$ cat config.mk
export PLATFORM = ihp-sg13g2
export DESIGN_NAME = lane_mask_router
export DESIGN_NICKNAME = d
export VERILOG_FILES = /design/src/rtl/ara_pkg.sv /design/src/rtl/mask_tag_fifo.sv /design/src/rtl/lane_mask_router.sv
export SDC_FILE = /design/constraint.sdc
export NUM_CORES = 1
export LEC_CHECK = 0
export ABC_AREA = 1
export ABC_CLOCK_PERIOD_IN_PS = 1600
export BUFFER_PORTS_ARGS = -buffer_cell sg13g2_buf_1
export CAP_MARGIN = 20
export CORE_ASPECT_RATIO = 1.25
export CORE_MARGIN = 20
export CORE_UTILIZATION = 35
export CTS_BUF_LIST = sg13g2_buf_16
export DETAILED_ROUTE_END_ITERATION = 10
export SETUP_SLACK_MARGIN = 0.3
export SLEW_MARGIN = 0
export SYNTH_ARGS = -nofsm -noshare
export SYNTH_HDL_FRONTEND = slang
export SYNTH_HIERARCHICAL = 1
export SYNTH_SLANG_ARGS = --single-unit
$ cat constraint.sdc
create_clock -name clk_i -period 1.6 [get_ports clk_i]
set_input_delay 0.16 -clock clk_i [delete_from_list [all_inputs] [get_ports clk_i]]
set_output_delay 0.16 -clock clk_i [all_outputs]
set_load 0.02 [all_outputs]
$ cat src/rtl/ara_pkg.sv
// Lane-wide types shared by the mask path: vector-instruction IDs, mask beats
// and the indices of the FUs that consume mask beats.
package ara_pkg;

   localparam int unsigned NrVInsn   = 8;
   localparam int unsigned DataWidth = 64;

   typedef logic [$clog2(NrVInsn)-1:0] vid_t;
   typedef logic [DataWidth/8-1:0]     strb_t;

   typedef enum int unsigned {
      MaskFUAlu    = 0,
      MaskFUMFpu   = 1,
      NrMaskFUnits = 2
   } mask_fu_e;

endpackage

$ cat src/rtl/mask_tag_fifo.sv
// Per-FU mask beat buffer: circular FIFO with synchronous flush; the head is
// read straight from the storage registers, so there is no fall-through path.
module mask_tag_fifo #(
   parameter int unsigned Depth = 2,
   parameter type         T     = logic [7:0]
) (
   input  logic clk_i,
   input  logic rst_ni,
   input  logic flush_i,
   input  logic push_i,
   input  T     data_i,
   output logic full_o,
   input  logic pop_i,
   output logic valid_o,
   output T     data_o
);

   localparam int unsigned CntW = $clog2(Depth + 1);
   localparam int unsigned PtrW = (Depth > 1) ? $clog2(Depth) : 1;

   T                mem_q [Depth];
   T                mem_d [Depth];
   logic [PtrW-1:0] wr_ptr_q, wr_ptr_d;
   logic [PtrW-1:0] rd_ptr_q, rd_ptr_d;
   logic [CntW-1:0] cnt_q, cnt_d;
   logic            push, pop;

   function automatic logic [PtrW-1:0] wrap_inc(input logic [PtrW-1:0] p);
      return (p == PtrW'(Depth - 1)) ? '0 : p + 1'b1;
   endfunction

   assign full_o  = (cnt_q == CntW'(Depth));
   assign valid_o = (cnt_q != '0);
   assign data_o  = mem_q[rd_ptr_q];

   always_comb begin
      mem_d    = mem_q;
      wr_ptr_d = wr_ptr_q;
      rd_ptr_d = rd_ptr_q;
      cnt_d    = cnt_q;
      push     = push_i && !full_o;
      pop      = pop_i && valid_o;
      // Flush wins over a same-cycle pop; the upstream already blocks pushes.
      if (flush_i) begin
         wr_ptr_d = '0;
         rd_ptr_d = '0;
         cnt_d    = '0;
      end else begin
         if (push) begin
            mem_d[wr_ptr_q] = data_i;
            wr_ptr_d        = wrap_inc(wr_ptr_q);
         end
         if (pop) begin
            rd_ptr_d = wrap_inc(rd_ptr_q);
         end
         cnt_d = cnt_q + CntW'(push) - CntW'(pop);
      end
   end

   always_ff @(posedge clk_i or negedge rst_ni) begin
      if (!rst_ni) begin
         mem_q    <= '{default: '0};
         wr_ptr_q <= '0;
         rd_ptr_q <= '0;
         cnt_q    <= '0;
      end else begin
         mem_q    <= mem_d;
         wr_ptr_q <= wr_ptr_d;
         rd_ptr_q <= rd_ptr_d;
         cnt_q    <= cnt_d;
      end
   end

endmodule

$ cat src/rtl/lane_mask_router.sv
// Steers each vid-tagged mask beat to the one FU running that masked vinsn,
// buffering per FU; TaggedMode=0 falls back to the plain lane broadcast.
module lane_mask_router
   import ara_pkg::*;
#(
   parameter int unsigned NrFUs      = NrMaskFUnits,
   parameter int unsigned FifoDepth  = 2,
   parameter bit          TaggedMode = 1'b1
) (
   input  logic                clk_i,
   input  logic                rst_ni,
   input  strb_t               mask_i,
   input  vid_t                mask_vid_i,
   input  logic                mask_valid_i,
   output logic                mask_ready_o,
   input  vid_t  [NrFUs-1:0]   fu_vid_i,
   input  logic  [NrFUs-1:0]   fu_vid_valid_i,
   input  logic  [NrFUs-1:0]   fu_flush_i,
   output strb_t [NrFUs-1:0]   fu_mask_o,
   output logic  [NrFUs-1:0]   fu_mask_valid_o,
   input  logic  [NrFUs-1:0]   fu_mask_ready_i,
   output logic                unmatched_o
);

   if (TaggedMode) begin : gen_tagged
      localparam int unsigned IdxW = (NrFUs > 1) ? $clog2(NrFUs) : 1;

      logic [NrFUs-1:0] hit;
      logic [NrFUs-1:0] full;
      logic [NrFUs-1:0] push;
      logic             match;
      logic [IdxW-1:0]  target;

      always_comb begin
         hit    = '0;
         match  = 1'b0;
         target = '0;
         for (int unsigned f = 0; f < NrFUs; f++) begin
            hit[f] = fu_vid_valid_i[f] && (fu_vid_i[f] == mask_vid_i);
            // Lowest index wins should two FUs ever claim the same vid.
            if (hit[f] && !match) begin
               match  = 1'b1;
               target = IdxW'(f);
            end
         end
      end

      // Ready looks only at local FIFO state, never at the FUs' ready inputs.
      assign mask_ready_o = mask_valid_i && match && !full[target] && !fu_flush_i[target];
      assign unmatched_o  = mask_valid_i && !match;

      for (genvar f = 0; f < NrFUs; f++) begin : gen_fifo
         assign push[f] = mask_ready_o && (target == IdxW'(f));

         mask_tag_fifo #(
            .Depth (FifoDepth),
            .T     (strb_t)
         ) i_fifo (
            .clk_i   (clk_i),
            .rst_ni  (rst_ni),
            .flush_i (fu_flush_i[f]),
            .push_i  (push[f]),
            .data_i  (mask_i),
            .full_o  (full[f]),
            .pop_i   (fu_mask_ready_i[f]),
            .valid_o (fu_mask_valid_o[f]),
            .data_o  (fu_mask_o[f])
         );
      end

      a_unique_vid_match: assert property (
         @(posedge clk_i) disable iff (!rst_ni) mask_valid_i |-> $onehot0(hit)
      );
   end else begin : gen_legacy
      logic unused_legacy;

      assign fu_mask_o       = {NrFUs{mask_i}};
      assign fu_mask_valid_o = {NrFUs{mask_valid_i}};
      assign mask_ready_o    = |fu_mask_ready_i;
      assign unmatched_o     = 1'b0;
      assign unused_legacy   = ^{clk_i, rst_ni, mask_vid_i, fu_vid_i, fu_vid_valid_i, fu_flush_i};
   end

endmodule

==> results of run 1 <==
final cells by class:
cell class,instances,area share [%]
flip-flops and latches,40,40.37
clock inverters,7,0.7827
multi-input cells,162,33.88
repair buffers,80,13.05
clock buffers,9,8.386
inverters,29,3.541
routing by layer:
| layer | vias to the layer above | global-route usage, % |
|---|---|---|
| Metal2 | 791 | 12.44 |
| Metal5 | - | 0 |
| Metal3 | 17 | 8.069 |
| Metal1 | 962 | - |
| Metal4 | 0 | 0 |
path summary, 6_finish.rpt:
| kind | from | to | slack, ps |
|---|---|---|---|
| hold / removal | fu_flush_i[0] | gen_tagged.gen_fifo[0].i_fifo/cnt_q[0] | 170 |
| setup / recovery | gen_tagged.gen_fifo[0].i_fifo/cnt_q[0] | gen_tagged.gen_fifo[0].i_fifo/cnt_q[1] | 270 |
| setup reg to reg | gen_tagged.gen_fifo[0].i_fifo/cnt_q[0] | gen_tagged.gen_fifo[0].i_fifo/cnt_q[1] | 270 |
| hold reg to reg | gen_tagged.gen_fifo[1].i_fifo/mem_q[12] | gen_tagged.gen_fifo[1].i_fifo/mem_q[12] | 290 |
| max in group asynchronous | rst_ni | gen_tagged.gen_fifo[0].i_fifo/mem_q[15] | 860 |
| min in group asynchronous | rst_ni | gen_tagged.gen_fifo[1].i_fifo/mem_q[15] | 350 |
cells in the mapped netlist (all sizes together):
| cell type | n | share of area [%] |
|---|---|---|
| nand2 | 65 | 13 |
| dfrbpq | 40 | 50 |
| o21ai | 34 | 7.9 |
| inv | 29 | 4.3 |
| mux2 | 16 | 7.4 |
| buf | 10 | 4.3 |
| nor2 | 10 | 2.1 |
| nand3 | 8 | 1.9 |
| nor2b | 7 | 1.8 |
| a21oi | 6 | 1.7 |
| xor2 | 6 | 2.2 |
| xnor2 | 5 | 1.9 |
| nand3b | 2 | 0.65 |
| nor3 | 2 | 0.46 |
| or2 | 1 | 0.23 |
sequential cells by signal, summed over array words and instances (netlist names):
register	count
gen_tagged.gen_fifo.i_fifo/cnt_q	4
gen_tagged.gen_fifo.i_fifo/wr_ptr_q	2
gen_tagged.gen_fifo.i_fifo/rd_ptr_q	2
gen_tagged.gen_fifo.i_fifo/mem_q	32
through the flow:
stage          worst slack, ps  total power, mW  area (µm²)  hold slack, ps
2_1_floorplan            311.9            1.862        3905           218.7
3_3_place_gp             77.39            2.005        4217           277.7
3_5_place_dp             41.24            2.013        4217           280.9
4_1_cts                  265.9            3.192        4763           160.3
5_1_grt                  150.9            3.300        4868           169.6
6_report                 267.3            3.179        4868           170.9
cells by family (layout without fill, tap and decap cells):
family,count (synthesis),after routing
AND/OR/NAND/NOR,95,95
AO/OA/AOI/OAI,40,40
flip-flops,40,40
buffers and inverters,39,125
multiplexers,16,16
XOR/XNOR,11,11
power groups by stage:
stage / logic [mW] / clock network [mW] / registers [mW]
6_report: 0.452 / 1.16 / 1.57
5_1_grt: 0.504 / 1.22 / 1.58
4_1_cts: 0.447 / 1.17 / 1.57
3_5_place_dp: 0.434 / 0 / 1.58
3_3_place_gp: 0.428 / 0 / 1.58
2_1_floorplan: 0.299 / 0 / 1.56
worst register-to-register path, stage by stage (launching register included):
cell	delay, ps
dfrbpq_2	210
inv_4	40
nand2_1	60
inv_1	40
or2_1	110
nand2_2	40
nand3_1	80
nor2b_1	90
inv_1	50
a21oi_2	80
buf_1	100
nand2_2	70
nand2_2	50
nand2_1	70
nand2_2	40
nand2_1	40
nor2b_1	50
what timing repair did:
action	CTS	global route
setup buffers	11	4
cloned	0	0
hold buffers	0	0
gates resized for setup	9	18
setup endpoints to repair	29	32
pin swaps	4	6
==> results.py, run 1 <==
metrics = {
    "critical_path": {
        "cp.depth": 16,
        "crit_path_max_fanout": 4,
        "crit_buf_inv": 4,
        "crit_top_cell": "nand2_2",
        "startpoint_type": "flop",
        "crit_type": "flop to flop",
        "rr_worst_depth": 16,
        "critPathSlowestCell": "dfrbpq_2",
        "cp_slowest_stage_delay_ps": 210,
        "required_ps": 1640,
        "crit_path_cell_trace": "inv_4, nand2_1, inv_1, or2_1, nand2_2, nand3_1, nor2b_1, inv_1, a21oi_2, buf_1, nand2_2, nand2_2, nand2_1, nand2_2, nand2_1, nor2b_1",
        "endpoint_kind": "flop",
        "crit_arrival_ps": 1370,
        "critPathTopFamily": "simple AND/OR/NAND/NOR gates",
    },
    "place": {
        "place_hpwl_um": 5559,
        "globalplace.congestion": 0.5032,
        "port_buffers": 45,
        "dp_cells": 296,
    },
    "synthesis": {
        "syn_avg_cell_area_um2": 16.19,
        "syn_nets": 267,
        "synth-xor-area-share_pct": 4.091,
        "seq_area_frac_synth_pct": 50.21,
        "syn_area_mm2": 0.003903,
        "syn_inst": 241,
        "ys_seq_elements": 40,
        "synth_cell_types": 22,
        "yosys.area_share.simple_pct": 20.08,
        "synthMuxAreaShare_pct": 7.438,
        "synth_comb_area_leader": "simple AND/OR/NAND/NOR gates",
        "synth_compound_area_share_pct": 9.577,
        "yosysWarnings": 5,
    },
    "finish": {
        "nets": 348,
        "final_common_cell": "buf_1",
        "fillers": 663,
        "final_cells": 327,
        "drive_above_1_share_pct": 16.82,
        "syn2layout_area_growth_pct": 24.73,
        "fin_util_pct": 45.63,
        "most-common-layout-cells": "67 x buf_1, 50 x nand2_1, 37 x dfrbpq_1",
        "n_antenna_cell": 0,
        "multi_input_area_mm2": 0.001649,
        "regArea_mm2": 0.001965,
    },
    "floorplan": {
        "die_w_um": 134.5,
        "die_height_um": 158.1,
        "start_util_pct": 36.58,
        "ios": 46,
        "fp-row-count": 30,
        "core_mm2": 0.01067,
        "dieArea_mm2": 0.02125,
        "tap_cells": 0,
    },
    "route": {
        "drtIter0Drc": 56,
        "wl_metal3_um": 3339,
        "highest_layer": "Metal4",
        "post_drt_wl_per_cell_um": 22.05,
        "routed_wirelength_um": 7209,
        "drc_errors": 0,
        "antenna_left": 0,
        "via_per_inst": 5.413,
        "dr.pass1.iters": 4,
        "dr_wl_metal4_um": 81,
        "metal2_length_um": 3788,
        "vias": 1770,
    },
    "global_route": {
        "grt_pass1_wl_um": 11380,
        "grt_max_degree": 9,
        "grt_pass1_vias": 1905,
        "grt-ovfl-total": 0,
        "antenna_found_initial": 0,
        "grtUsageTotal_pct": 4.987,
    },
    "timing": {
        "setup-tns-final_ps": 0,
        "finClkSkew_ps": 1.632,
        "fin_crit_sh_pct": 83.30,
        "tightest_slew_ps": 216.2,
        "drv_fanout": 0,
        "drv_slew": 0,
        "fmax_ghz": 0.7503,
        "hold_viol_final": 0,
        "setup_violations": 0,
        "fin_crit_ps": 1333,
        "slew-limit-headroom_pct": 91.38,
        "rsz0062_at_grt": "yes",
    },
    "pwr": {
        "clkPwrFrac_pct": 36.4,
        "p_per_area_mw_per_mm2": 653.1,
        "sw_frac_of_total_pct": 19.91,
        "power.static_leakage_nw": 388.6,
        "max-vdd-ir-drop_v": 0.01345,
        "comb_power_share_pct": 14.2,
        "p_int_mw": 2.546,
        "power.sequential.fraction_pct": 49.4,
        "switchingPower_mw": 0.6330,
    },
    "clock_network": {
        "cts_buffers": 9,
        "cts_sinks": 40,
        "clk_latency_ps": 160,
        "clock_path_buffers": 2,
        "htreeDepth": 3,
        "clk_pin_slew_worst_paths_ps": 20,
        "cts_tree": "built",
        "cts_root_buf": "buf_16",
    },
    "job": {
        "cap_violations": 0,
    },
    "hold_path": {
        "hold_path.class": "input pin to flop",
        "hold_depth": 2,
    },
    "run_status": {
        "status": "finished, final reports clean",
    },
}
No activity file was read; power rests on OpenSTA's default activity.
==> run 2, diff against run 1 <==
- ABC_CLOCK_PERIOD_IN_PS: 1600 -> 1300
- clock period: 1.6 -> 1.3 ns (I/O delays scaled with it)
==> run 2 against run 1 <==
The run now ends with setup timing unresolved; first-iteration DRC count is 25% lower; via count is 0.68% higher; die area stayed put; flip-flop and latch count stayed put; power is 23% higher; combinational power is 27% higher; register-to-register slack worse by 270 ps; critical path depth is 1 lower; critical path type unchanged; critical endpoint is now gen_tagged.gen_fifo[0].i_fifo/mem_q[7]; highest routed layer unchanged.
==> results.py, run 2 (synthesized netlist as in run 1, its figures left out) <==
metrics = {
    "route": {
        "via_per_inst": 5.241,
        "drtIter0Drc": 42,
        "routed_wirelength_um": 7057,
        "drc_errors": 0,
        "post_drt_wl_per_cell_um": 20.76,
        "antenna_left": 0,
        "vias": 1782,
        "dr.pass1.iters": 4,
    },
    "finish": {
        "drive_above_1_share_pct": 20.00,
        "reg_top3": "gen_tagged.gen_fifo.i_fifo/mem_q x32, gen_tagged.gen_fifo.i_fifo/cnt_q x4",
        "stdcell_area_mm2": 0.005059,
        "multi_input_area_mm2": 0.001673,
        "nets": 361,
        "n_antenna_cell": 0,
        "final_common_cell": "buf_1",
        "largest-register": "gen_tagged.gen_fifo.i_fifo/mem_q",
        "largest_register_ffs": 32,
        "regArea_mm2": 0.001965,
        "fillers": 649,
        "final_cells": 340,
        "most-common-layout-cells": "73 x buf_1, 47 x nand2_1, 37 x dfrbpq_1",
        "syn2layout_area_growth_pct": 29.61,
    },
    "global_route": {
        "grt_max_degree": 9,
        "grt-ovfl-total": 0,
        "grtUsagemetal3_pct": 7.208,
        "grtUsagemetal2_pct": 13.26,
        "metal4_usage_pct": 0.1367,
        "grt_pass1_wl_um": 11570,
        "top_usage_layer": "Metal2",
        "grt_pass1_vias": 1931,
        "antenna_found_initial": 0,
        "grtUsageTotal_pct": 4.944,
    },
    "clock_network": {
        "htreeDepth": 3,
        "cts_hold_buf": 0,
        "clk_latency_ps": 160,
        "cts_tree": "built",
        "clk_pin_slew_worst_paths_ps": 20,
        "cts_root_buf": "buf_16",
        "cts_buffers": 9,
        "cts_sinks": 40,
        "clock_path_buffers": 2,
    },
    "critical_path": {
        "crit_path_cell_trace": "inv_4, nand2_2, inv_2, nor2_2, nand3_1, nand2_1, nand3_1, nor2b_1, inv_1, a21oi_2, nand3_1, buf_1, buf_1, nand2_1, o21ai_1",
        "critPathSlowestCell": "dfrbpq_2",
        "crit_top_cell": "nand3_1",
        "critPathTopFamily": "simple AND/OR/NAND/NOR gates",
        "startpoint_type": "flop",
        "crit_arrival_ps": 1350,
        "required_ps": 1340,
        "crit_path_max_fanout": 3,
        "endpoint_kind": "flop",
        "crit_buf_inv": 5,
        "cp_slowest_stage_delay_ps": 190,
        "crit_type": "flop to flop",
    },
    "timing": {
        "setup_ws_ps": -7.017,
        "slew-limit-headroom_pct": 90.59,
        "fin_crit_ps": 1307,
        "fmax_ghz": 0.7651,
        "finClkSkew_ps": 5.763,
        "setup-tns-final_ps": -7.291,
        "drv_fanout": 0,
        "drv_slew": 0,
        "tightest_slew_ps": 236.0,
        "setup_violations": 2,
        "rsz0062_at_grt": "yes",
        "fin_crit_sh_pct": 100.5,
        "hold_viol_final": 0,
    },
    "floorplan": {
        "die_w_um": 134.5,
        "tap_cells": 0,
        "fp-row-count": 30,
        "start_util_pct": 36.58,
        "core_mm2": 0.01067,
        "die_height_um": 158.1,
        "dieArea_mm2": 0.02125,
        "ios": 46,
    },
    "place": {
        "dpl_worst_slack_ps": -141.8,
        "globalplace.congestion": 0.4781,
        "place_hpwl_um": 5445,
        "port_buffers": 45,
        "dp_cells": 316,
        "post_dp_cell_area_mm2": 0.004427,
    },
    "run_status": {
        "violations": "setup timing",
        "status": "finished, violations left",
    },
    "pwr": {
        "power.static_leakage_nw": 378.8,
        "p_per_area_mw_per_mm2": 776.1,
        "p_total_mw": 3.926,
        "max-vdd-ir-drop_v": 0.006012,
    },
    "job": {
        "cap_violations": 0,
    },
    "hold_path": {
        "hold_path.class": "input pin to flop",
    },
}
==> run 2: per-layer routing <==
layer / part of all wire [%] / wire (µm) / vias to the layer above
Metal5: 0 / 0 / -
Metal4: 0.95 / 67 / 0
Metal3: 40 / 2807 / 10
Metal2: 59 / 4183 / 781
Metal1: - / - / 991
==> run 2: timing repair <==
| item | in CTS | in global routing |
|---|---|---|
| pin swaps | 5 | 10 |
| gates resized for setup | 22 | 8 |
| setup buffers | 4 | 4 |
| endpoints found under the setup margin | 42 | 51 |
==> run 2: stage by stage <==
step / utilization, % / hold WS [ps]
after CTS: 46.94 / 115.5
final: 47.42 / 129.3
after global placement: 41.50 / 274.6
after global routing: 47.42 / 123.6
after detailed placement: 41.50 / 279.7
after floorplan: - / 188.7
==> run 2: final cells by class <==
cell class              instances  share of cell area (%)
flip-flops and latches         40                   38.85
clock inverters                 7                  0.7532
clock buffers                   9                   8.070
inverters                      29                   3.407
multi-input cells             162                   33.07
repair buffers                 93                   15.85
==> run 2: path summary, 6_finish.rpt <==
kind                                                    startpoint                                       to  slack (ps)  cells after the start
setup / recovery            gen_tagged.gen_fifo[1].i_fifo/cnt_q[0]   gen_tagged.gen_fifo[0].i_fifo/mem_q[7]          -7                     15
hold / removal                                       fu_flush_i[1]   gen_tagged.gen_fifo[1].i_fifo/cnt_q[0]         130                      2
setup reg to reg            gen_tagged.gen_fifo[1].i_fifo/cnt_q[0]   gen_tagged.gen_fifo[0].i_fifo/mem_q[7]          -7                     15
hold reg to reg            gen_tagged.gen_fifo[0].i_fifo/mem_q[13]  gen_tagged.gen_fifo[0].i_fifo/mem_q[13]         280                      2
max in group asynchronous                                   rst_ni   gen_tagged.gen_fifo[0].i_fifo/cnt_q[1]         760                      2
min in group asynchronous                                   rst_ni  gen_tagged.gen_fifo[0].i_fifo/mem_q[15]         230                      1
==> run 2: report_power, final <==
group | total [mW] | internal (mW) | switching, mW
Combinational | 0.573 | 0.252 | 0.321
Clock | 1.43 | 1.02 | 0.408
Sequential | 1.92 | 1.87 | 0.0542
==> run 3, diff against run 2 <==
- BUFFER_PORTS_ARGS: -buffer_cell sg13g2_buf_1 -> -buffer_cell sg13g2_buf_2
==> run 3 against run 2 <==
Register-to-register slack is essentially flat; largest cell class unchanged; clock-buffer cell count stayed put; via count down 0.34%; the flow still finishes with violations (setup timing); sequential share of layout area is 0.85 points lower; critical path depth fell by 1; utilization rose by 1.1 points; non-clock buffer count rose by 4.
==> results.py, run 3 (synthesized netlist as in run 1, its figures left out) <==
metrics = {
    "run_status": {
        "status": "finished, violations left",
        "violations": "setup timing",
    },
    "timing": {
        "slew-limit-headroom_pct": 90.92,
        "fin_crit_sh_pct": 103.4,
        "tightest_slew_ps": 227.8,
        "fin_crit_ps": 1344,
        "setup_ws_ps": -43.92,
        "drv_fanout": 0,
        "finClkSkew_ps": 0.9683,
        "fmax_ghz": 0.7441,
        "rsz0062_at_grt": "yes",
        "setup_violations": 1,
        "hold_viol_final": 0,
        "drv_slew": 0,
        "whs_ps": 117.3,
        "setup-tns-final_ps": -43.92,
    },
    "critical_path": {
        "critPathTopFamily": "buffers and inverters",
        "crit_path_cell_trace": "inv_4, nand2_1, inv_1, or2_1, nand2_2, nand3_1, buf_1, buf_1, buf_1, buf_1, buf_1, buf_2, inv_2, buf_8",
        "crit_type": "flop to output pin",
        "crit_path_max_fanout": 3,
        "startpoint": "gen_tagged.gen_fifo[0].i_fifo/cnt_q[0]",
        "reg2reg_to": "gen_tagged.gen_fifo[0].i_fifo/mem_q[1]",
        "cp.depth": 14,
        "endpoint_kind": "output pin",
        "required_ps": 1170,
        "cp_slowest_stage_delay_ps": 190,
        "crit_top_cell": "buf_1",
        "startpoint_type": "flop",
        "crit_arrival_ps": 1210,
        "crit_buf_inv": 10,
        "reg2reg_setup_slack_ps": 0,
        "critPathSlowestCell": "dfrbpq_2",
        "rr_worst_depth": 13,
        "crit_end": "mask_ready_o",
        "r2r-start": "gen_tagged.gen_fifo[0].i_fifo/cnt_q[0]",
    },
    "place": {
        "port_buffers": 45,
        "dp_cells": 319,
        "globalplace.congestion": 0.4796,
        "place_hpwl_um": 5424,
    },
    "global_route": {
        "grtUsageTotal_pct": 4.754,
        "grt_max_degree": 9,
        "grt-ovfl-total": 0,
        "antenna_found_initial": 0,
        "grt_pass1_vias": 1913,
        "grt_pass1_wl_um": 11080,
    },
    "clock_network": {
        "cts_root_buf": "buf_16",
        "cts_hold_buf": 0,
        "cts_tree": "built",
        "cts_sinks": 40,
        "clock_path_buffers": 2,
        "clk_latency_ps": 160,
        "cts_buffers": 9,
        "clk_pin_slew_worst_paths_ps": 20,
        "htreeDepth": 3,
    },
    "route": {
        "drtIter0Drc": 54,
        "vias": 1776,
        "wl_metal3_um": 2837,
        "drc_errors": 0,
        "metal2_length_um": 4129,
        "post_drt_wl_per_cell_um": 20.45,
        "antenna_left": 0,
        "dr_wl_metal4_um": 68,
        "routed_wirelength_um": 7035,
        "via_per_inst": 5.163,
        "dr.pass1.iters": 4,
    },
    "finish": {
        "syn2layout_area_growth_pct": 32.64,
        "n_antenna_cell": 0,
        "largest-register": "gen_tagged.gen_fifo.i_fifo/mem_q",
        "final_cells": 344,
        "reg_top3": "gen_tagged.gen_fifo.i_fifo/mem_q x32, gen_tagged.gen_fifo.i_fifo/cnt_q x4",
        "drive_above_1_share_pct": 34.01,
        "nets": 365,
        "largest_register_ffs": 32,
        "most-common-layout-cells": "50 x buf_2, 38 x nand2_1, 37 x buf_1",
        "final_common_cell": "buf_2",
    },
    "floorplan": {
        "core_mm2": 0.01067,
        "tap_cells": 0,
        "start_util_pct": 36.58,
        "dieArea_mm2": 0.02125,
        "die_w_um": 134.5,
        "die_height_um": 158.1,
        "fp-row-count": 30,
        "ios": 46,
    },
    "pwr": {
        "power.static_leakage_nw": 377.2,
        "p_total_mw": 3.965,
        "max-vdd-ir-drop_v": 0.005044,
        "p_per_area_mw_per_mm2": 765.9,
    },
    "hold_path": {
        "hold_path.class": "input pin to flop",
    },
    "job": {
        "cap_violations": 0,
    },
}
-- run 3: changes by cell type in the layout (fill, tap and decap cells not counted), moves of 9 or more --
cell,previous run,this run
nand2_1,47,38
nand2_2,18,27
buf_2,10,50
buf_1,73,37
-- run 3: layer usage --
layer,part of all wire [%],track usage [%],vias up
Metal3,40,6.938,14
Metal4,0.97,0,0
Metal5,0,0,-
Metal1,-,-,1001
Metal2,59,12.87,761
-- run 3: per-stage QoR --
step	instance area (µm²)	setup slack, ps	utilization [%]
6_report	5176	-43.92	48.52
5_1_grt	5176	-143.1	48.52
4_1_cts	5118	-23.41	47.98
3_5_place_dp	4527	-116.2	42.43
3_3_place_gp	4527	-93.85	42.43
2_1_floorplan	3912	63.97	-
-- run 3: worst min-delay path by stage --
stage	endpoint	cells after the start	slack, ps	from
after floorplan	gen_tagged.gen_fifo[0].i_fifo/cnt_q[0]	1	190	fu_flush_i[0]
after CTS	gen_tagged.gen_fifo[0].i_fifo/cnt_q[0]	2	110	fu_flush_i[0]
after detailed placement	gen_tagged.gen_fifo[0].i_fifo/rd_ptr_q	1	270	gen_tagged.gen_fifo[0].i_fifo/rd_ptr_q
final	gen_tagged.gen_fifo[0].i_fifo/cnt_q[0]	2	120	fu_flush_i[0]
after global placement	gen_tagged.gen_fifo[1].i_fifo/cnt_q[0]	2	270	fu_flush_i[1]
after global routing	gen_tagged.gen_fifo[1].i_fifo/cnt_q[0]	2	120	fu_flush_i[1]
-- run 3: worst reg2reg max path, stage by stage, from the launching register on --
cell	delay (ps)
dfrbpq_2	190
inv_4	40
nand2_1	50
inv_1	30
or2_1	100
nand2_2	40
nand3_1	90
nor2b_1	90
inv_1	50
a21oi_2	90
buf_1	90
nand3_1	110
buf_4	130
o21ai_1	80
-- run 3: final cells by class --
| type | count | area, µm² |
|---|---|---|
| clock buffers | 9 | 408.2 |
| clock inverters | 7 | 38.10 |
| fillers | 623 | 5492 |
| inverters | 29 | 174.2 |
| multi-input cells | 162 | 1695 |
| flip-flops and latches | 40 | 1967 |
| repair buffers | 97 | 894.5 |
-- run 3: report_power, final --
group | internal [mW] | switching (mW)
Sequential | 1.87 | 0.0564
Combinational | 0.288 | 0.325
Clock | 1.02 | 0.403
Total | 3.18 | 0.784
-- run 3: what timing repair did --
| item | 4_1_cts | 5_1_grt |
|---|---|---|
| gates resized for setup | 26 | 9 |
| setup buffers | 5 | 4 |
| pin swaps | 7 | 6 |
| cloned | 0 | 0 |
| setup endpoints to repair | 50 | 42 |
